Note: the PDK is modified. The flow below ran on ASAP7 with modified .lib files, in which the cells' delays, pin capacitances and power were randomly rescaled. The results are therefore not those of the original ASAP7. The other PDK files (.lef, .gds, wire RC) are unchanged.

## config.mk

```make
export PLATFORM = asap7
export DESIGN_NAME = ex13_result_window
export DESIGN_NICKNAME = d
export VERILOG_FILES = /design/src/rtl/ex13_result_window.sv
export SDC_FILE = /design/constraint.sdc
export NUM_CORES = 1
export LEC_CHECK = 0
export BUFFER_PORTS_ARGS = -buffer_cell BUFx2_ASAP7_75t_R
export CORE_ASPECT_RATIO = 1.25
export CORE_MARGIN = 3
export CORE_UTILIZATION = 45
export CORNER = TC
export CTS_BUF_LIST = BUFx8_ASAP7_75t_R BUFx16f_ASAP7_75t_R
export DETAILED_ROUTE_END_ITERATION = 6
export PLACE_DENSITY = 0.65
export SYNTH_ARGS = -nofsm -noshare
export SYNTH_HDL_FRONTEND = slang
export SYNTH_SLANG_ARGS = --single-unit
export TC_NLDM_LIB_FILES = /design/modified/asap7sc7p5t_AO_RVT_TT_nldm_211120.lib /design/modified/asap7sc7p5t_INVBUF_RVT_TT_nldm_220122.lib /design/modified/asap7sc7p5t_OA_RVT_TT_nldm_211120.lib /design/modified/asap7sc7p5t_SIMPLE_RVT_TT_nldm_211120.lib /design/modified/asap7sc7p5t_SEQ_RVT_TT_nldm_220123.lib
```

## constraint.sdc

```tcl
# times in ps, capacitances in fF
create_clock -name clk -period 800 [get_ports clk]
set_input_delay 80 -clock clk [delete_from_list [all_inputs] [get_ports clk]]
set_output_delay 80 -clock clk [all_outputs]
set_load 5 [all_outputs]
```

## src/rtl/ex13_result_window.sv

```systemverilog
// ex13_result_window: collects WINDOW samples into a sum/avg/max/min summary held in a valid/ready output register
module ex13_result_window #(
  parameter int WINDOW = 4,
  parameter int DW = 16,
  parameter int LOGW = 2,
  parameter int SW = DW + LOGW
) (
  input  logic          clk,
  input  logic          reset,
  input  logic [DW-1:0] in_data,
  input  logic          in_valid,
  output logic          in_ready,
  input  logic          clr,
  output logic [SW-1:0] out_sum,
  output logic [DW-1:0] out_avg,
  output logic [DW-1:0] out_max,
  output logic [DW-1:0] out_min,
  output logic          out_valid,
  input  logic          out_ready
);
  logic [LOGW-1:0] cnt;
  logic [SW-1:0] acc_sum, nsum;
  logic [DW-1:0] acc_max, acc_min, nmax, nmin;
  logic first, last, take;
  always_comb begin
    first = cnt == '0;
    last = cnt == LOGW'(WINDOW - 1);
    in_ready = reset & ~(last & out_valid & ~out_ready);
    take = in_valid & in_ready & ~clr;
    nsum = (first ? '0 : acc_sum) + SW'(in_data);
    nmax = (first || in_data > acc_max) ? in_data : acc_max;
    nmin = (first || in_data < acc_min) ? in_data : acc_min;
  end
  // the closing sample of a window also restarts the running registers
  always_ff @(posedge clk or negedge reset)
    if (!reset) begin
      cnt <= '0;
      acc_sum <= '0;
      acc_max <= '0;
      acc_min <= '1;
    end else if (clr || (take && last)) begin
      cnt <= '0;
      acc_sum <= '0;
      acc_max <= '0;
      acc_min <= '1;
    end else if (take) begin
      cnt <= cnt + LOGW'(1);
      acc_sum <= nsum;
      acc_max <= nmax;
      acc_min <= nmin;
    end
  always_ff @(posedge clk or negedge reset)
    if (!reset) begin
      out_sum <= '0;
      out_avg <= '0;
      out_max <= '0;
      out_min <= '0;
      out_valid <= 1'b0;
    end else if (take && last) begin
      out_sum <= nsum;
      out_avg <= nsum[SW-1:LOGW];
      out_max <= nmax;
      out_min <= nmin;
      out_valid <= 1'b1;
    end else if (out_ready) begin
      out_valid <= 1'b0;
    end
endmodule

```

## asap7_excerpts/config.mk

```make
# Excerpt of asap7/config.mk
# The design's config.mk overrides what is set with ?=.
export DONT_USE_CELLS          = *x1p*_ASAP7* *xp*_ASAP7*
export DONT_USE_CELLS          += SDF* ICG*
export PLACE_DENSITY ?= 0.60
export MIN_ROUTING_LAYER       ?= M2
export MIN_CLK_ROUTING_LAYER   ?= M4
export MAX_ROUTING_LAYER       ?= M7
```

## asap7_excerpts/tech.lef

```lef
# Excerpt of asap7/lef/asap7_tech_1x_201209.lef
LAYER M2
  TYPE ROUTING ;
  DIRECTION HORIZONTAL ;
  WIDTH 0.018 ;
  PITCH 0.045 0.036 ;
END M2
LAYER M3
  TYPE ROUTING ;
  DIRECTION VERTICAL ;
  PITCH 0.036 ;
  WIDTH 0.018 ;
END M3
LAYER M4
  TYPE ROUTING ;
  DIRECTION HORIZONTAL ;
  PITCH 0.048 ;
  WIDTH 0.024 ;
END M4
LAYER M5
  TYPE ROUTING ;
  DIRECTION VERTICAL ;
  PITCH 0.048 ;
  WIDTH 0.024 ;
END M5
LAYER M6
  TYPE ROUTING ;
  DIRECTION HORIZONTAL ;
  PITCH 0.064 ;
  WIDTH 0.032 ;
END M6
LAYER M7
  TYPE ROUTING ;
  DIRECTION VERTICAL ;
  PITCH 0.064 ;
  WIDTH 0.032 ;
  TYPE ROUTING ;
  DIRECTION VERTICAL ;
END M7
# Excerpt of asap7/lef/asap7sc7p5t_28_R_1x_220121a.lef
SITE asap7sc7p5t
  CLASS CORE ;
  SIZE 0.054 BY 0.270 ;
END asap7sc7p5t
```

## asap7_excerpts/setRC.tcl

```tcl
# Excerpt of asap7/setRC.tcl
# kohm/um and fF/um, for estimates until the routed wires are extracted.
set_layer_rc -layer M2 -resistance 4.62311E-02 -capacitance 1.84542E-01
set_layer_rc -layer M3 -resistance 3.63251E-02 -capacitance 1.53955E-01
set_layer_rc -layer M4 -resistance 2.03083E-02 -capacitance 1.89434E-01
set_layer_rc -layer M5 -resistance 1.93005E-02 -capacitance 1.71593E-01
set_layer_rc -layer M6 -resistance 1.18619E-02 -capacitance 1.76146E-01
set_layer_rc -layer M7 -resistance 1.25311E-02 -capacitance 1.47030E-01
set_wire_rc -signal -resistance 3.23151E-02 -capacitance 1.73323E-01
set_wire_rc -clock -resistance 5.13971E-02 -capacitance 1.44549E-01
```

## asap7_excerpts/modified/cells.lib

```liberty
/* modified .lib (not the original values) */
/* An excerpt, not the whole library; the values are the modified ones that the flow read. Cells:
   for some kinds of gate, the type with the most total area after synthesis of the first run. It
   also covers part of the worst setup path after synthesis of the first run. Some of that path's
   arcs have their delay table, with only the index points near the path's slews and loads. Of an
   arc's conditions, only those that set its delay on the path are kept. The other tables are
   samples, cut to their first index points. Units and nominal conditions, the same in each file,
   are given once. Everything else is left out. */
/* /design/modified/asap7sc7p5t_AO_RVT_TT_nldm_211120.lib (modified) */
library (asap7sc7p5t_AO_RVT_TT_nldm_211120) {
  delay_model : table_lookup;
  capacitive_load_unit (1,ff);
  leakage_power_unit : "1pW";
  time_unit : "1ps";
  voltage_unit : "1V";
  input_threshold_pct_fall : 50;
  input_threshold_pct_rise : 50;
  nom_voltage : 0.7;
  output_threshold_pct_fall : 50;
  output_threshold_pct_rise : 50;
  slew_lower_threshold_pct_fall : 10;
  slew_lower_threshold_pct_rise : 10;
  slew_upper_threshold_pct_fall : 90;
  slew_upper_threshold_pct_rise : 90;
  lu_table_template (delay_template_7x7_x1) {
    variable_1 : input_net_transition;
    variable_2 : total_output_net_capacitance;
  }
  power_lut_template (power_template_7x7_x1) {
    variable_1 : input_transition_time;
    variable_2 : total_output_net_capacitance;
  }
  cell (AO21x1_ASAP7_75t_R) {
    area : 0.08748;
    pin (Y) {
      direction : output;
      function : "(A1 * A2) + (B)";
      max_capacitance : 46.08;
      timing () {
        related_pin : "A1";
        timing_sense : positive_unate;
        timing_type : combinational;
        cell_fall (delay_template_7x7_x1) {
          index_1 ("10, 20");
          index_2 ("1.44, 2.88");
          values ( \
            "17.6734, 21.5197", \
            "20.0438, 23.8922" \
          );
        }
      }
    }
    pin (A1) {
      direction : input;
      capacitance : 0.567145;
      rise_capacitance : 0.567145;
      fall_capacitance : 0.558429;
    }
    pin (A2) {
      direction : input;
      capacitance : 0.58142;
      rise_capacitance : 0.58142;
      fall_capacitance : 0.581002;
    }
    pin (B) {
      direction : input;
      capacitance : 0.582152;
      rise_capacitance : 0.5758;
      fall_capacitance : 0.582152;
    }
  }
  cell (AOI22x1_ASAP7_75t_R) {
    area : 0.1458;
    leakage_power () {
      value : 79.3539;
    }
    pin (Y) {
      direction : output;
      function : "(!A1 * !B1) + (!A1 * !B2) + (!A2 * !B1) + (!A2 * !B2)";
      max_capacitance : 46.08;
      internal_power () {
        related_pin : "B2";
        when : "(!A1 * !A2 * B1)";
        rise_power (power_template_7x7_x1) {
          index_1 ("5, 10");
          index_2 ("0.72, 1.44, 2.88");
          values ( \
            "0.435391, 0.439499, 0.443185", \
            "0.427013, 0.432097, 0.437445" \
          );
        }
      }
    }
    pin (A1) {
      direction : input;
      capacitance : 1.09268;
      rise_capacitance : 1.09268;
      fall_capacitance : 1.07476;
    }
    pin (A2) {
      direction : input;
      capacitance : 1.22958;
      rise_capacitance : 1.22952;
      fall_capacitance : 1.22958;
    }
    pin (B1) {
      direction : input;
      capacitance : 0.997004;
      rise_capacitance : 0.997004;
      fall_capacitance : 0.996042;
    }
    pin (B2) {
      direction : input;
      capacitance : 1.14378;
      rise_capacitance : 1.12949;
      fall_capacitance : 1.14378;
    }
  }
}
/* /design/modified/asap7sc7p5t_INVBUF_RVT_TT_nldm_220122.lib (modified) */
library (asap7sc7p5t_INVBUF_RVT_TT_nldm_211120) {
  lu_table_template (delay_template_7x7_x1) {
    variable_1 : input_net_transition;
    variable_2 : total_output_net_capacitance;
  }
  power_lut_template (power_template_7x7_x1) {
    variable_1 : input_transition_time;
    variable_2 : total_output_net_capacitance;
  }
  cell (BUFx2_ASAP7_75t_R) {
    area : 0.0729;
    leakage_power () {
      value : 65.4845;
    }
    pin (Y) {
      direction : output;
      function : "A";
      max_capacitance : 92.16;
      internal_power () {
        related_pin : "A";
        rise_power (power_template_7x7_x1) {
          index_1 ("5, 10");
          index_2 ("1.44, 2.88");
          values ( \
            "0.229407, 0.240377", \
            "0.224595, 0.234655" \
          );
        }
      }
    }
    pin (A) {
      direction : input;
      capacitance : 0.443452;
      rise_capacitance : 0.443452;
      fall_capacitance : 0.443411;
    }
  }
  cell (BUFx3_ASAP7_75t_R) {
    area : 0.08748;
    pin (Y) {
      direction : output;
      function : "A";
      max_capacitance : 92.16;
      timing () {
        related_pin : "A";
        timing_sense : positive_unate;
        timing_type : combinational;
        cell_fall (delay_template_7x7_x1) {
          index_1 ("5, 10, 20, 40");
          index_2 ("1.44, 2.88, 5.76, 11.52, 23.04");
          values ( \
            "10.9821, 12.452, 14.9328, 19.3218, 27.6968", \
            "12.0997, 13.5738, 16.0536, 20.4575, 28.8378", \
            "14.5349, 15.996, 18.462, 22.7542, 31.1268", \
            "18.6309, 20.168, 22.7158, 27.1361, 35.4297" \
          );
        }
      }
    }
    pin (A) {
      direction : input;
      capacitance : 0.52256;
      rise_capacitance : 0.52256;
      fall_capacitance : 0.52254;
    }
  }
  cell (INVx1_ASAP7_75t_R) {
    area : 0.04374;
    leakage_power () {
      value : 43.9966;
    }
    pin (Y) {
      direction : output;
      function : "!A";
      max_capacitance : 46.08;
      timing () {
        related_pin : "A";
        timing_sense : negative_unate;
        timing_type : combinational;
        cell_rise (delay_template_7x7_x1) {
          index_1 ("5, 10, 20");
          index_2 ("0.72, 1.44");
          values ( \
            "5.04222, 7.18411", \
            "6.35053, 8.47961", \
            "8.46304, 11.1461" \
          );
        }
      }
    }
    pin (A) {
      direction : input;
      capacitance : 0.533138;
      rise_capacitance : 0.533138;
      fall_capacitance : 0.532896;
    }
  }
}
/* /design/modified/asap7sc7p5t_OA_RVT_TT_nldm_211120.lib (modified) */
library (asap7sc7p5t_OA_RVT_TT_nldm_211120) {
  lu_table_template (delay_template_7x7_x1) {
    variable_1 : input_net_transition;
    variable_2 : total_output_net_capacitance;
  }
  cell (OA21x2_ASAP7_75t_R) {
    area : 0.10206;
    leakage_power () {
      value : 145.814;
    }
    pin (Y) {
      direction : output;
      function : "(A1 * B) + (A2 * B)";
      max_capacitance : 92.16;
      timing () {
        related_pin : "A1";
        timing_sense : positive_unate;
        timing_type : combinational;
        cell_rise (delay_template_7x7_x1) {
          index_1 ("5, 10");
          index_2 ("1.44, 2.88");
          values ( \
            "15.9865, 18.7817", \
            "17.1392, 19.9324" \
          );
        }
      }
    }
    pin (A1) {
      direction : input;
      capacitance : 0.52695;
      rise_capacitance : 0.519788;
      fall_capacitance : 0.52695;
    }
    pin (A2) {
      direction : input;
      capacitance : 0.555646;
      rise_capacitance : 0.554728;
      fall_capacitance : 0.555646;
    }
    pin (B) {
      direction : input;
      capacitance : 0.544021;
      rise_capacitance : 0.544021;
      fall_capacitance : 0.536855;
    }
  }
}
/* /design/modified/asap7sc7p5t_SIMPLE_RVT_TT_nldm_211120.lib (modified) */
library (asap7sc7p5t_SIMPLE_RVT_TT_nldm_211120) {
  lu_table_template (delay_template_7x7_x1) {
    variable_1 : input_net_transition;
    variable_2 : total_output_net_capacitance;
  }
  cell (AND2x2_ASAP7_75t_R) {
    area : 0.08748;
    leakage_power () {
      value : 131.812;
    }
    pin (Y) {
      direction : output;
      function : "(A * B)";
      max_capacitance : 92.16;
      timing () {
        related_pin : "A";
        timing_sense : positive_unate;
        timing_type : combinational;
        cell_rise (delay_template_7x7_x1) {
          index_1 ("5, 10");
          index_2 ("1.44, 2.88, 5.76");
          values ( \
            "15.5011, 18.3594, 23.3256", \
            "16.4673, 19.3171, 24.3024" \
          );
        }
      }
    }
    pin (A) {
      direction : input;
      capacitance : 0.463993;
      rise_capacitance : 0.463993;
      fall_capacitance : 0.451299;
    }
    pin (B) {
      direction : input;
      capacitance : 0.505269;
      rise_capacitance : 0.504984;
      fall_capacitance : 0.505269;
    }
  }
  cell (FAx1_ASAP7_75t_R) {
    area : 0.20412;
    pin (CON) {
      direction : output;
      function : "(!A * !B) + (!A * !CI) + (!B * !CI)";
      max_capacitance : 46.08;
      timing () {
        related_pin : "B";
        timing_sense : negative_unate;
        timing_type : combinational;
        when : "(!A * CI)";
        cell_rise (delay_template_7x7_x1) {
          index_1 ("5, 10");
          index_2 ("1.44, 2.88");
          values ( \
            "25.9986, 37.1113", \
            "27.3071, 38.4994" \
          );
        }
      }
    }
    pin (SN) {
      direction : output;
      function : "(A * B * !CI) + (A * !B * CI) + (!A * B * CI) + (!A * !B * !CI)";
      max_capacitance : 46.08;
    }
    pin (A) {
      direction : input;
      capacitance : 1.38849;
      rise_capacitance : 1.3857;
      fall_capacitance : 1.38849;
    }
    pin (B) {
      direction : input;
      capacitance : 1.5175;
      rise_capacitance : 1.51685;
      fall_capacitance : 1.5175;
    }
    pin (CI) {
      direction : input;
      capacitance : 1.13579;
      rise_capacitance : 1.13415;
      fall_capacitance : 1.13579;
    }
  }
  cell (MAJx2_ASAP7_75t_R) {
    area : 0.13122;
    leakage_power () {
      value : 190.742;
    }
    pin (Y) {
      direction : output;
      function : "(A * B) + (A * C) + (B * C)";
      max_capacitance : 92.16;
    }
    pin (A) {
      direction : input;
      capacitance : 0.45419;
      rise_capacitance : 0.453913;
      fall_capacitance : 0.45419;
    }
    pin (B) {
      direction : input;
      capacitance : 0.85706;
      rise_capacitance : 0.850265;
      fall_capacitance : 0.85706;
    }
    pin (C) {
      direction : input;
      capacitance : 0.728848;
      rise_capacitance : 0.728848;
      fall_capacitance : 0.728215;
    }
  }
  cell (NAND2x1_ASAP7_75t_R) {
    area : 0.08748;
    leakage_power () {
      value : 86.6737;
    }
    pin (Y) {
      direction : output;
      function : "(!A) + (!B)";
      max_capacitance : 46.08;
    }
    pin (A) {
      direction : input;
      capacitance : 0.752539;
      rise_capacitance : 0.752539;
      fall_capacitance : 0.725018;
    }
    pin (B) {
      direction : input;
      capacitance : 0.752652;
      rise_capacitance : 0.751521;
      fall_capacitance : 0.752652;
    }
  }
  cell (NAND3x1_ASAP7_75t_R) {
    area : 0.16038;
    pin (Y) {
      direction : output;
      function : "(!A) + (!B) + (!C)";
      max_capacitance : 46.08;
      timing () {
        related_pin : "B";
        timing_sense : negative_unate;
        timing_type : combinational;
        cell_rise (delay_template_7x7_x1) {
          index_1 ("5, 10, 20");
          index_2 ("0.72, 1.44");
          values ( \
            "8.87285, 11.0278", \
            "10.0456, 12.2347", \
            "12.6297, 14.8298" \
          );
        }
      }
    }
    pin (A) {
      direction : input;
      capacitance : 0.983121;
      rise_capacitance : 0.982292;
      fall_capacitance : 0.983121;
    }
    pin (B) {
      direction : input;
      capacitance : 0.957851;
      rise_capacitance : 0.957851;
      fall_capacitance : 0.917449;
    }
    pin (C) {
      direction : input;
      capacitance : 0.91808;
      rise_capacitance : 0.91808;
      fall_capacitance : 0.873863;
    }
  }
  cell (NOR2x1_ASAP7_75t_R) {
    area : 0.08748;
    leakage_power () {
      value : 51.6996;
    }
    pin (Y) {
      direction : output;
      function : "(!A * !B)";
      max_capacitance : 46.08;
      timing () {
        related_pin : "A";
        timing_sense : negative_unate;
        timing_type : combinational;
        cell_rise (delay_template_7x7_x1) {
          index_1 ("5, 10, 20");
          index_2 ("0.72, 1.44, 2.88");
          values ( \
            "10.4457, 13.6034, 19.8241", \
            "12.138, 15.3206, 21.5736", \
            "14.8248, 18.3663, 24.6529" \
          );
        }
      }
    }
    pin (A) {
      direction : input;
      capacitance : 0.821115;
      rise_capacitance : 0.790269;
      fall_capacitance : 0.821115;
    }
    pin (B) {
      direction : input;
      capacitance : 0.834088;
      rise_capacitance : 0.834088;
      fall_capacitance : 0.832062;
    }
  }
  cell (OR3x1_ASAP7_75t_R) {
    area : 0.08748;
    leakage_power () {
      value : 69.1505;
    }
    pin (Y) {
      direction : output;
      function : "(A) + (B) + (C)";
      max_capacitance : 46.08;
    }
    pin (A) {
      direction : input;
      capacitance : 0.431802;
      rise_capacitance : 0.431802;
      fall_capacitance : 0.430271;
    }
    pin (B) {
      direction : input;
      capacitance : 0.403735;
      rise_capacitance : 0.395472;
      fall_capacitance : 0.403735;
    }
    pin (C) {
      direction : input;
      capacitance : 0.403944;
      rise_capacitance : 0.39491;
      fall_capacitance : 0.403944;
    }
  }
  cell (OR5x1_ASAP7_75t_R) {
    area : 0.11664;
    pin (Y) {
      direction : output;
      function : "(A) + (B) + (C) + (D) + (E)";
      max_capacitance : 46.08;
      timing () {
        related_pin : "E";
        timing_sense : positive_unate;
        timing_type : combinational;
        cell_fall (delay_template_7x7_x1) {
          index_1 ("20, 40");
          index_2 ("0.72, 1.44");
          values ( \
            "41.1526, 44.9998", \
            "43.8986, 47.7574" \
          );
        }
      }
    }
    pin (A) {
      direction : input;
      capacitance : 0.377163;
      rise_capacitance : 0.377163;
      fall_capacitance : 0.376167;
    }
    pin (B) {
      direction : input;
      capacitance : 0.342857;
      rise_capacitance : 0.334454;
      fall_capacitance : 0.342857;
    }
    pin (C) {
      direction : input;
      capacitance : 0.341644;
      rise_capacitance : 0.333;
      fall_capacitance : 0.341644;
    }
    pin (D) {
      direction : input;
      capacitance : 0.342104;
      rise_capacitance : 0.33364;
      fall_capacitance : 0.342104;
    }
    pin (E) {
      direction : input;
      capacitance : 0.369339;
      rise_capacitance : 0.360262;
      fall_capacitance : 0.369339;
    }
  }
  cell (TIEHIx1_ASAP7_75t_R) {
    area : 0.04374;
    leakage_power () {
      value : 0.412112;
    }
    pin (H) {
      direction : output;
      function : "1";
    }
  }
  cell (XNOR2x2_ASAP7_75t_R) {
    area : 0.16038;
    leakage_power () {
      value : 120.634;
    }
    pin (Y) {
      direction : output;
      function : "(A * B) + (!A * !B)";
      max_capacitance : 92.16;
      timing () {
        related_pin : "A";
        timing_sense : positive_unate;
        timing_type : combinational;
        when : "B";
        cell_rise (delay_template_7x7_x1) {
          index_1 ("5, 10");
          index_2 ("1.44, 2.88");
          values ( \
            "22.3441, 26.115", \
            "23.5222, 27.2926" \
          );
        }
      }
    }
    pin (A) {
      direction : input;
      capacitance : 0.992108;
      rise_capacitance : 0.987761;
      fall_capacitance : 0.992108;
    }
    pin (B) {
      direction : input;
      capacitance : 0.959155;
      rise_capacitance : 0.959155;
      fall_capacitance : 0.852485;
    }
  }
}
/* /design/modified/asap7sc7p5t_SEQ_RVT_TT_nldm_220123.lib (modified) */
library (asap7sc7p5t_SEQ_RVT_TT_nldm_220123) {
  lu_table_template (delay_template_7x7) {
    variable_1 : input_net_transition;
    variable_2 : total_output_net_capacitance;
  }
  power_lut_template (passive_power_template_7x1) {
    variable_1 : input_transition_time;
  }
  cell (DFFASRHQNx1_ASAP7_75t_R) {
    area : 0.37908;
    leakage_power () {
      value : 176.019;
    }
    pin (QN) {
      direction : output;
      function : "IQN";
      max_capacitance : 46.08;
      timing () {
        related_pin : "CLK";
        timing_sense : non_unate;
        timing_type : rising_edge;
        cell_fall (delay_template_7x7) {
          index_1 ("5, 10");
          index_2 ("0.72, 1.44");
          values ( \
            "60.6869, 67.4343", \
            "62.6722, 69.4352" \
          );
        }
      }
    }
    pin (CLK) {
      direction : input;
      capacitance : 0.435125;
      rise_capacitance : 0.435125;
      fall_capacitance : 0.43343;
      internal_power () {
        when : "(!D * !RESETN * !SETN * !QN)";
        rise_power (passive_power_template_7x1) {
          index_1 ("5, 10, 20");
          values ( \
            "0.336438, 0.332776, 0.326627" \
          );
        }
      }
    }
    pin (D) {
      direction : input;
      capacitance : 0.527978;
      rise_capacitance : 0.527978;
      fall_capacitance : 0.52523;
    }
    pin (RESETN) {
      direction : input;
      capacitance : 0.695403;
      rise_capacitance : 0.695403;
      fall_capacitance : 0.693085;
    }
    pin (SETN) {
      direction : input;
      capacitance : 1.01468;
      rise_capacitance : 1.01261;
      fall_capacitance : 1.01468;
    }
    ff (IQN,IQNN) {
      clear : "!SETN";
      clocked_on : "CLK";
      next_state : "!D";
      preset : "!RESETN";
    }
  }
}
```

(results with the modified .lib)
[Cells and area after synthesis of the first run, for the excerpt's cell types]
Instances and area
  DFFASRHQNx1: number 103, area of all instances 39.045 sq um
  BUFx2: number 80, area of all instances 5.832 sq um
  AOI22x1: number 38, area of all instances 5.540 sq um
  XNOR2x2: number 30, area of all instances 4.811 sq um
  INVx1: number 104, area of all instances 4.549 sq um
  OA21x2: number 41, area of all instances 4.184 sq um
  AO21x1: number 39, area of all instances 3.412 sq um
  OR3x1: number 38, area of all instances 3.324 sq um
  NAND2x1: number 36, area of all instances 3.149 sq um
  AND2x2: number 31, area of all instances 2.712 sq um
  MAJx2: number 13, area of all instances 1.706 sq um
  BUFx3: number 12, area of all instances 1.050 sq um
  NOR2x1: number 12, area of all instances 1.050 sq um
  FAx1: number 1, area of all instances 0.204 sq um
  NAND3x1: number 1, area of all instances 0.160 sq um
  OR5x1: number 1, area of all instances 0.117 sq um
  TIEHIx1: number 1, area of all instances 0.044 sq um
  types not in the excerpt (26): number 225, area of all instances 29.641 sq um
  total: number 806, area of all instances 110.531 sq um

[Cell delays on the worst setup path before layout of the first run]
Ideal clock, no wire load.
Start of the path
  path kind: register to register
  launch clock arrival: 0.0 ps
Arc by arc
  DFFASRHQNx1: arc CLK->QN, edges rise->fall, slew at the input 0.0 ps, fanout 1, load capacitance 0.52 fF, arc delay 56.9 ps
  BUFx3: arc A->Y, edges fall->fall, slew at the input 22.5 ps, fanout 6, load capacitance 3.63 fF, arc delay 17.2 ps
  BUFx3: arc A->Y, edges fall->fall, slew at the input 8.6 ps, fanout 10, load capacitance 7.47 fF, arc delay 17.1 ps
  BUFx2: arc A->Y, edges fall->fall, slew at the input 14.0 ps, fanout 10, load capacitance 6.01 fF, arc delay 20.0 ps
  AO21x1: arc A1->Y, edges fall->fall, slew at the input 16.2 ps, fanout 3, load capacitance 1.55 fF, arc delay 19.4 ps
  OR2x2: arc B->Y, edges fall->fall, slew at the input 11.3 ps, fanout 1, load capacitance 0.44 fF, arc delay 18.8 ps
  BUFx2: arc A->Y, edges fall->fall, slew at the input 6.7 ps, fanout 2, load capacitance 2.08 fF, arc delay 13.5 ps
  FAx1: arc B->CON, edges fall->rise, slew at the input 7.7 ps, fanout 2, load capacitance 1.53 fF, arc delay 27.5 ps
  AO21x1: arc B->Y, edges rise->rise, slew at the input 46.3 ps, fanout 1, load capacitance 0.47 fF, arc delay 16.4 ps
  AO32x1: arc A3->Y, edges rise->rise, slew at the input 6.9 ps, fanout 3, load capacitance 2.43 fF, arc delay 23.1 ps
  AO211x2: arc A2->Y, edges rise->rise, slew at the input 20.4 ps, fanout 1, load capacitance 0.56 fF, arc delay 20.3 ps
  AO222x2: arc C2->Y, edges rise->rise, slew at the input 7.0 ps, fanout 2, load capacitance 2.12 fF, arc delay 19.4 ps
  AOI22x1: arc B2->Y, edges rise->fall, slew at the input 12.3 ps, fanout 7, load capacitance 6.11 fF, arc delay 19.9 ps
  OR5x1: arc E->Y, edges fall->fall, slew at the input 33.6 ps, fanout 1, load capacitance 0.92 fF, arc delay 44.1 ps
  NAND3x1: arc B->Y, edges fall->rise, slew at the input 15.0 ps, fanout 1, load capacitance 0.53 fF, arc delay 10.8 ps
At the end point
  data arrival time: 344.2 ps
  data required time: 775.1 ps
  path slack: 430.9 ps

(results with the modified .lib)
==> run metrics, run 1 <==
vias per cell=7.44; Slew HR=44.5%; register bit count reported by yosys=103; area leader, netlist=DFFASRHQNx1; M2 wire length=1010 um; DR vias=7,733; hold_sp=out_ready; WL/cell=2.49 um; clock root buffer=BUFx8; clock skew=3.44 ps; CP arrival=432 ps; Post-CTS Resized=0; Fin. Hold Viols=0; crit path cell chain=BUFx3 -> NAND2x1 -> AND4x1 -> AO221x1 -> AO32x1 -> AO222x2 -> OR3x1 -> XOR2x2 -> OA21x2; Worst setup EP type=flop; CTS tree=built; Die Y=23.5 um; M3 routed WL=1240 um; total die area=471 sq um; post-route clock period utilization=51.9%; drt drc=0; Synth Area per Inst=0.137 sq um; most used flip-flop cell after synthesis=DFFASRHQNx1; CTS clock-pin slew for the worst setup and hold paths=15 ps; Syn Inst Count=806; ant diodes=0; later-pin clock latency in the skew report=37 ps; Final Wtd Congestion=0.582; top cells by area, synth=DFFASRHQNx1 (35%), BUFx2 (5.3%), AOI22x1 (5.0%); # hold bufs at CTS=0; Worst setup startpoint=cnt[0]; Ys Warns=1; buffers inserted during post-CTS setup optimization=0; clk buf depth=2; post-synth top area share=35.3%; Layout Cells excl Fill=1,040; gr usage total=6.58%; synth unique cells=43; CP Max Fanout=26; Synth-to-Final Area Change=7.97%; first-pass GRT wire length=3990 um; fmax=2410 MHz; # fillers=1,384; Crit Path Category=reg2reg; measured slew at the worst slew-check pin=178 ps; Min-Delay Path Class=in2reg; Leak Pwr=0.0565 uW; violation count after the first detailed-route iteration=210; clk sink count=103; # Max-Cap Violations=0; share of cells above drive strength 1=33.2%; antenna-violating nets left=0; drt total wl=2590 um; Core ar.=242 sq um; Peak VDD IR=0.861 mV; peak per-stage delay on the critical path=96 ps; initial core utilization=45.7%; Nets=930; vias in the first global route=6,885; M4 Wirelength=247 um; CP delay by family, top=simple AND/OR/NAND/NOR gates; Worst setup SP type=flop; slowest cell on the critical path=DFFASRHQNx1; minimum clock period=416 ps; max-slew violation count=0; Remaining Overflow, GRT=0; Power Density=3280 nW/um^2; largest net degree at the start of global routing=71; worst flop-to-flop path startpoint=cnt[0]; DP HPWL=1960 um; Post-Synthesis Cell Area=111 sq um; drt first pass iters=3; most frequent cell after synthesis=INVx1; Ports=89; total CTS buffers=9; Overall Power=392 uW; number of core rows=64; Worst Path Buf+Inv=1; RSZ-0062 raised after global routing=false; DIE WIDTH=20.0 um; Seq/Total Area, Yosys=35.3%; endpoints failing setup=0; total negative slack=0 ps; async set or reset register ratio after synthesis=100%; H-tree Lvls=3; DP Cell Count=1,025; PortBufs=88; WP data required=816 ps; run status=complete, no violations; Synth top cells by count=INVx1 (104), DFFASRHQNx1 (103), BUFx2 (80)
==> layout by cell type, fill, tap and decap left out, types with 17 or more instances in the layout <==
cell type    count
AND2x2          31
OA211x2         32
OAI22x1         25
DFFASRHQNx1    103
TIEHIx1        103
AO21x1          39
XOR2x2          18
AOI22x1         38
OR2x2           17
OR3x1           38
INVx1          105
OA21x2          41
BUFx2           88
XNOR2x2         30
NAND2x1         36
==> worst reg2reg max path: cells and delay by family (launching register included) <==
family	cells	stage delay (ps)
buf+inv	1	39
flops	1	96
compound gates	4	103
simple gates	3	119
xor+xnor	1	37
==> worst paths after layout <==
| kind | to | slack [ps] | cells after the start |
|---|---|---|---|
| max | out_sum[13] | 384 | 9 |
| min | out_valid | 43 | 2 |
| max reg2reg | out_sum[13] | 384 | 9 |
| min reg2reg | out_min[5] | 60 | 1 |
| max in group asynchronous | acc_min[10] | 646 | 2 |
| min in group asynchronous | out_sum[6] | 45 | 1 |
==> logic make-up after synthesis <==
logic type	count (synthesis)	synth area share [%]
compound gates	260	29.6
buf+inv	208	11.9
simple gates	167	13.6
flops	103	35.3
xor+xnor	53	7.76
fa+ha+maj	14	1.73
other cells	1	0.0396
==> cell type report <==
class	instances	area, sq um	share of cell area [%]
tap	128	3.73	3.13
sequential	103	39.0	32.7
clock inverter	5	0.408	0.342
inverter	104	4.55	3.81
multi-input combinational	494	58.3	48.8
tie	103	4.51	3.78
timing repair buffer	93	6.91	5.79
clock buffer	10	1.90	1.59
==> flip-flops by register name, summed over array words and instances, names as in the netlist <==
name,flops
acc_max,16
acc_min,16
acc_sum,18
cnt,2
out_max,16
out_min,16
out_sum,18
out_valid,1
==> metal layers <==
layer,part of all wire [%],vias to the layer above,global-route usage (%)
M5,3.6,0,2.15
M7,0,-,0
M2,39,4447,14.7
M4,9.6,51,2.41
M1,-,2863,-
M6,0,0,0
M3,48,372,12.8
==> report_power, final <==
part | internal, uW | switching (uW) | leakage, uW
combinational | 48.1 | 62.4 | 0.0443
sequential | 154 | 8.85 | 0.0105
clock | 65.8 | 52.7 | 0.00167
==> per-stage QoR <==
stage	hold WS [ps]	cell area (sq um)	setup slack (ps)	utilization, %
final	42.8	119	384	49.4
after global routing	42.7	119	375	49.4
after CTS	43.3	119	386	49.4
after detailed placement	60.8	117	379	48.4
after global placement	60.4	117	383	48.4
after floorplan	49.1	115	431	-
No activity file was read; power rests on OpenSTA's default activity.
==> inputs of run 2 (changes only) <==
==> constraint.sdc (replaced) <==
# times in ps, capacitances in fF
create_clock -name clk -period 430 [get_ports clk]
set_input_delay 43 -clock clk [delete_from_list [all_inputs] [get_ports clk]]
set_output_delay 43 -clock clk [all_outputs]
set_load 5 [all_outputs]
(results with the modified .lib)
==> run 2 against run 1 <==
Die area is the same; largest cell class unchanged; flip-flop and latch count is the same; final cell count grew 0.87%; count of clock-buffer cells in the layout shrank 1; global-route usage shrank 0.084 points; non-clock buffer count grew 8.
==> run metrics, run 2 (synthesis results as in run 1) <==
Leak Pwr=0.0576 uW (+2.0%); Ports=89 (unchanged); clk buf depth=2 (unchanged); total CTS buffers=9 (unchanged); WL/cell=2.48 um (-0.28%); clk sink count=103 (unchanged); endpoints failing setup=0 (unchanged); run status=complete, no violations; PortBufs=88 (unchanged); share of cells above drive strength 1=33.9% (+0.65 points); DP HPWL=1930 um (-1.3%); drt first pass iters=4 (+1); crit path cell chain=BUFx3 -> AND3x1 -> OR3x1 -> AO22x1 -> AND4x1 -> AO222x2 -> OR3x1 -> XOR2x2 -> OA21x2; # hold bufs at CTS=0 (unchanged); RSZ-0062 raised after global routing=false; Min-Delay Path Class=in2async; Worst Path Buf+Inv=1 (unchanged); post-route clock period utilization=85.1% (+33 points); Crit Path Category=reg2reg; Power Density=6050 nW/um^2 (+84%); buffers inserted during post-CTS setup optimization=0 (unchanged); drt drc=0 (unchanged); Worst setup EP type=flop; Core ar.=242 sq um (unchanged); Final Wtd Congestion=0.580 (-0.28%); first-pass GRT wire length=3980 um (-0.30%); Nets=938 (+0.86%); Peak VDD IR=3.37 mV (+290%); # Max-Cap Violations=0 (unchanged); commonest non-fill, non-tap cell in the layout=INVx1; WP data required=447 ps (-369 ps); sequential cell area=39.0 sq um (unchanged); DIE WIDTH=20.0 um (unchanged); H-tree Lvls=3 (unchanged); later-pin clock latency in the skew report=36 ps (about the same); number of core rows=64 (unchanged); most used cell, CP=OR3x1; initial core utilization=45.7% (unchanged); slowest cell on the critical path=DFFASRHQNx1; # fillers=1,340 (-3.2%); Remaining Overflow, GRT=0 (unchanged); Die Y=23.5 um (unchanged); peak per-stage delay on the critical path=98 ps (+2 ps); CP delay by family, top=simple AND/OR/NAND/NOR gates; drt total wl=2600 um (+0.58%); DR vias=7,791 (+0.75%); CP arrival=382 ps (-49 ps); commonest cells after routing, fill and taps aside=INVx1 (105), DFFASRHQNx1 (103), TIEHIx1 (103), BUFx2 (88), OA21x2 (41); max-slew violation count=0 (unchanged); measured slew at the worst slew-check pin=167 ps (-11.0 ps); multi-input logic area=58.3 sq um (unchanged); Fin. Hold Viols=0 (unchanged); Post-CTS Resized=0 (unchanged); violation count after the first detailed-route iteration=223 (+6.2%); M3 routed WL=1230 um (-0.40%); clock root buffer=BUFx8; clock skew=2.90 ps (-0.532 ps); ant diodes=0 (unchanged); CP Max Fanout=19 (-27%); Synth-to-Final Area Change=9.10%; minimum clock period=366 ps (-49.6 ps); M2 wire length=1020 um (+0.79%); top flop regs=acc_sum (18), out_sum (18); vias per cell=7.43 (-0.11%); CTS clock-pin slew for the worst setup and hold paths=14 ps (about the same); total negative slack=0 ps (unchanged); gr usage total=6.50% (-0.084 points); largest net degree at the start of global routing=83 (+17%); DR top layer=M6; CTS tree=built; fmax=2730 MHz (+14%); antenna-violating nets left=0 (unchanged); Worst setup SP type=flop; M4 Wirelength=264 um (+6.9%); Overall Power=730 uW (+86%); vias in the first global route=6,849 (-0.52%); Slew HR=48.0% (+3.4 points); total die area=471 sq um (unchanged)
==> run 2: metal layers <==
metal / track usage (%) / up-vias
M7: 0 / -
M6: 0 / 0
M5: 1.79 / 2
M4: 2.37 / 50
M3: 12.5 / 433
M2: 15.1 / 4424
M1: - / 2882
==> run 2: per-stage QoR <==
step | setup slack [ps] | instance area, sq um | instances | util (%) | hold WS (ps)
after floorplan | 60.9 | 115 | 908 | - | 12.1
after global placement | 67.0 | 118 | 1033 | 48.8 | 47.8
after detailed placement | 61.4 | 118 | 1033 | 48.8 | 48.2
after CTS | 65.9 | 121 | 1049 | 49.9 | 6.70
after global routing | 55.1 | 121 | 1049 | 49.9 | 4.92
final | 64.1 | 121 | 1049 | 49.9 | 3.54
==> run 2: path summary, 6_finish.rpt <==
check	depth (start not counted)	from	endpoint	slack, ps
worst max-delay path	9	cnt[1]	out_sum[13]	64
worst min-delay path	1	reset	acc_sum[17]	4
worst max register to register	9	cnt[1]	out_sum[13]	64
worst min register to register	1	out_min[1]	out_min[1]	60
max in group asynchronous	2	reset	acc_min[11]	301
min in group clk	2	out_ready	out_valid	7
==> run 2: power by group <==
part	leakage, uW	internal, uW	switching (uW)
clock network	0.00197	111	108
logic	0.0452	91.5	118
registers	0.0105	286	15.1
==> run 2: cell type report <==
| class | instances | area share (%) |
|---|---|---|
| multi-input combinational | 494 | 48.3 |
| sequential | 103 | 32.4 |
| timing repair buffer | 101 | 6.41 |
| inverter | 104 | 3.77 |
| tie | 103 | 3.74 |
| tap | 128 | 3.10 |
| clock buffer | 9 | 1.31 |
| clock inverter | 7 | 0.967 |
==> inputs of run 3 (changes only) <==
==> constraint.sdc (replaced) <==
# times in ps, capacitances in fF
create_clock -name clk -period 430 [get_ports clk]
set_input_delay 129 -clock clk [delete_from_list [all_inputs] [get_ports clk]]
set_output_delay 129 -clock clk [all_outputs]
set_load 5 [all_outputs]
(results with the modified .lib)
==> run 3 against run 2 <==
Clock skew grew 0.26 ps; die area is the same; global-route usage is essentially flat; maximum frequency grew 0.27%; non-clock buffer count grew 6; critical path type unchanged; critical endpoint unchanged.
==> run metrics, run 3 (synthesis results as in run 1) <==
r2r endpoint=out_sum[13]; commonest cells after routing, fill and taps aside=INVx1 (104), DFFASRHQNx1 (103), TIEHIx1 (103), BUFx2 (88), OA21x2 (41); clock root buffer=BUFx8; largest net degree at the start of global routing=86 (+3.6%); worst flop-to-flop path startpoint=cnt[0]; endpoints failing setup=0 (unchanged); total negative slack=0 ps (unchanged); buffers inserted during post-CTS setup optimization=0 (unchanged); total die area=471 sq um (unchanged); Worst setup EP type=flop; Core ar.=242 sq um (unchanged); gr usage total=6.46% (-0.044 points); later-pin clock latency in the skew report=37 ps (about the same); # fillers=1,329 (-0.82%); sequential cell area=39.0 sq um (unchanged); clock skew=3.17 ps (+0.264 ps); fmax=2740 MHz (+0.27%); capture point of the worst path=out_sum[13]; RSZ-0062 raised after global routing=false; max-slew violation count=0 (unchanged); CTS tree=built; DR vias=7,877 (+1.1%); Worst setup startpoint=cnt[0]; H-tree Lvls=3 (unchanged); Die Y=23.5 um (unchanged); design area=120 sq um (-0.28%); Min-Delay Path Class=reg2reg; WL/cell=2.46 um (-0.69%); CP Max Fanout=18 (-1); CTS clock-pin slew for the worst setup and hold paths=13 ps (about the same); Reg2Reg Depth=9 (unchanged); drt first pass iters=5 (+1); DIE WIDTH=20.0 um (unchanged); clk buf depth=2 (unchanged); run status=complete, no violations; number of core rows=64 (unchanged); WP data required=445 ps (about the same); Overall Power=704 uW (-3.5%); top flop regs=acc_sum (18), out_sum (18); first-pass GRT wire length=3900 um (-1.9%); commonest non-fill, non-tap cell in the layout=INVx1; CP arrival=380 ps (-2 ps); slack of the worst reg-to-reg path=65 ps (about the same); ant diodes=0 (unchanged); Slew HR=45.1% (-2.8 points); vias in the first global route=6,730 (-1.7%); Remaining Overflow, GRT=0 (unchanged); multi-input logic area=58.3 sq um (unchanged); measured slew at the worst slew-check pin=176 ps (+9.10 ps); Post-CTS Resized=0 (unchanged); share of cells above drive strength 1=34.3% (+0.39 points); Worst setup SP type=flop; total CTS buffers=9 (unchanged); Final Wtd Congestion=0.583 (+0.41%); Peak VDD IR=1.94 mV (-43%); antenna-violating nets left=0 (unchanged); # hold bufs at CTS=0 (unchanged); minimum clock period=365 ps (-0.991 ps); DP HPWL=1970 um (+2.0%); Ports=89 (unchanged); post-route clock period utilization=84.9% (-0.23 points); violation count after the first detailed-route iteration=206 (-7.6%); clk sink count=103 (unchanged); Fin. Hold Viols=0 (unchanged); Crit Path Category=reg2reg; drt total wl=2590 um (-0.31%); drt drc=0 (unchanged); PortBufs=88 (unchanged); Synth-to-Final Area Change=8.80%; vias per cell=7.48 (+0.72%); Power Density=5860 nW/um^2 (-3.2%); Nets=944 (+0.64%); # Max-Cap Violations=0 (unchanged); DP Area=118 sq um (+0.40%); Leak Pwr=0.0573 uW (-0.55%); initial core utilization=45.7% (unchanged)
==> run 3: how the worst min path moves through the flow <==
stage / end / slack, ps / cells past startpoint / from
after detailed placement: acc_sum[17] / 61 / 1 / acc_sum[17]
after global placement: acc_sum[17] / 60 / 1 / acc_sum[17]
after global routing: acc_sum[17] / 62 / 1 / acc_sum[17]
final: acc_sum[17] / 60 / 1 / acc_sum[17]
after floorplan: acc_sum[17] / 59 / 1 / acc_sum[17]
after CTS: acc_sum[17] / 60 / 1 / acc_sum[17]
==> run 3: where the power goes <==
part	internal [uW]	switching [uW]
sequential	287	15.5
clock	100	91.2
combinational	92.5	118
total	480	225
==> run 3: area by class of cell <==
class	instances	share of cell area (%)
multi-input combinational	494	48.5
sequential	103	32.5
timing repair buffer	107	6.81
inverter	104	3.78
tie	103	3.75
tap	128	3.10
clock buffer	9	1.31
clock inverter	5	0.303
==> run 3: through the flow <==
step                worst slack (ps)  cells  util, %  hold WS (ps)
finish                          65.0   1053     49.8          59.8
global route                    57.7   1053     49.8          61.6
CTS                             68.0   1053     49.8          60.2
detailed placement              29.7   1039     49.0          60.6
global placement                31.1   1039     49.0          59.6
floorplan                       29.3    908        -          58.7
==> run 3: critical path: stages, from the launching register on <==
cell and delay (ps):
DFFASRHQNx1 74, BUFx3 27, AND2x2 45, OR4x1 32
AOI22x1 11, AO32x1 32, AO222x2 33, OR3x1 34
XOR2x2 38, OA21x2 15
==> run 3: metal layers <==
metal | wire length [um] | GRT usage [%] | vias to the layer above
M7 | 0 | 0 | -
M6 | 0 | 0 | 2
M5 | 117 | 2.43 | 3
M4 | 258 | 2.30 | 59
M3 | 1230 | 12.5 | 442
M2 | 986 | 14.3 | 4480
M1 | - | - | 2891
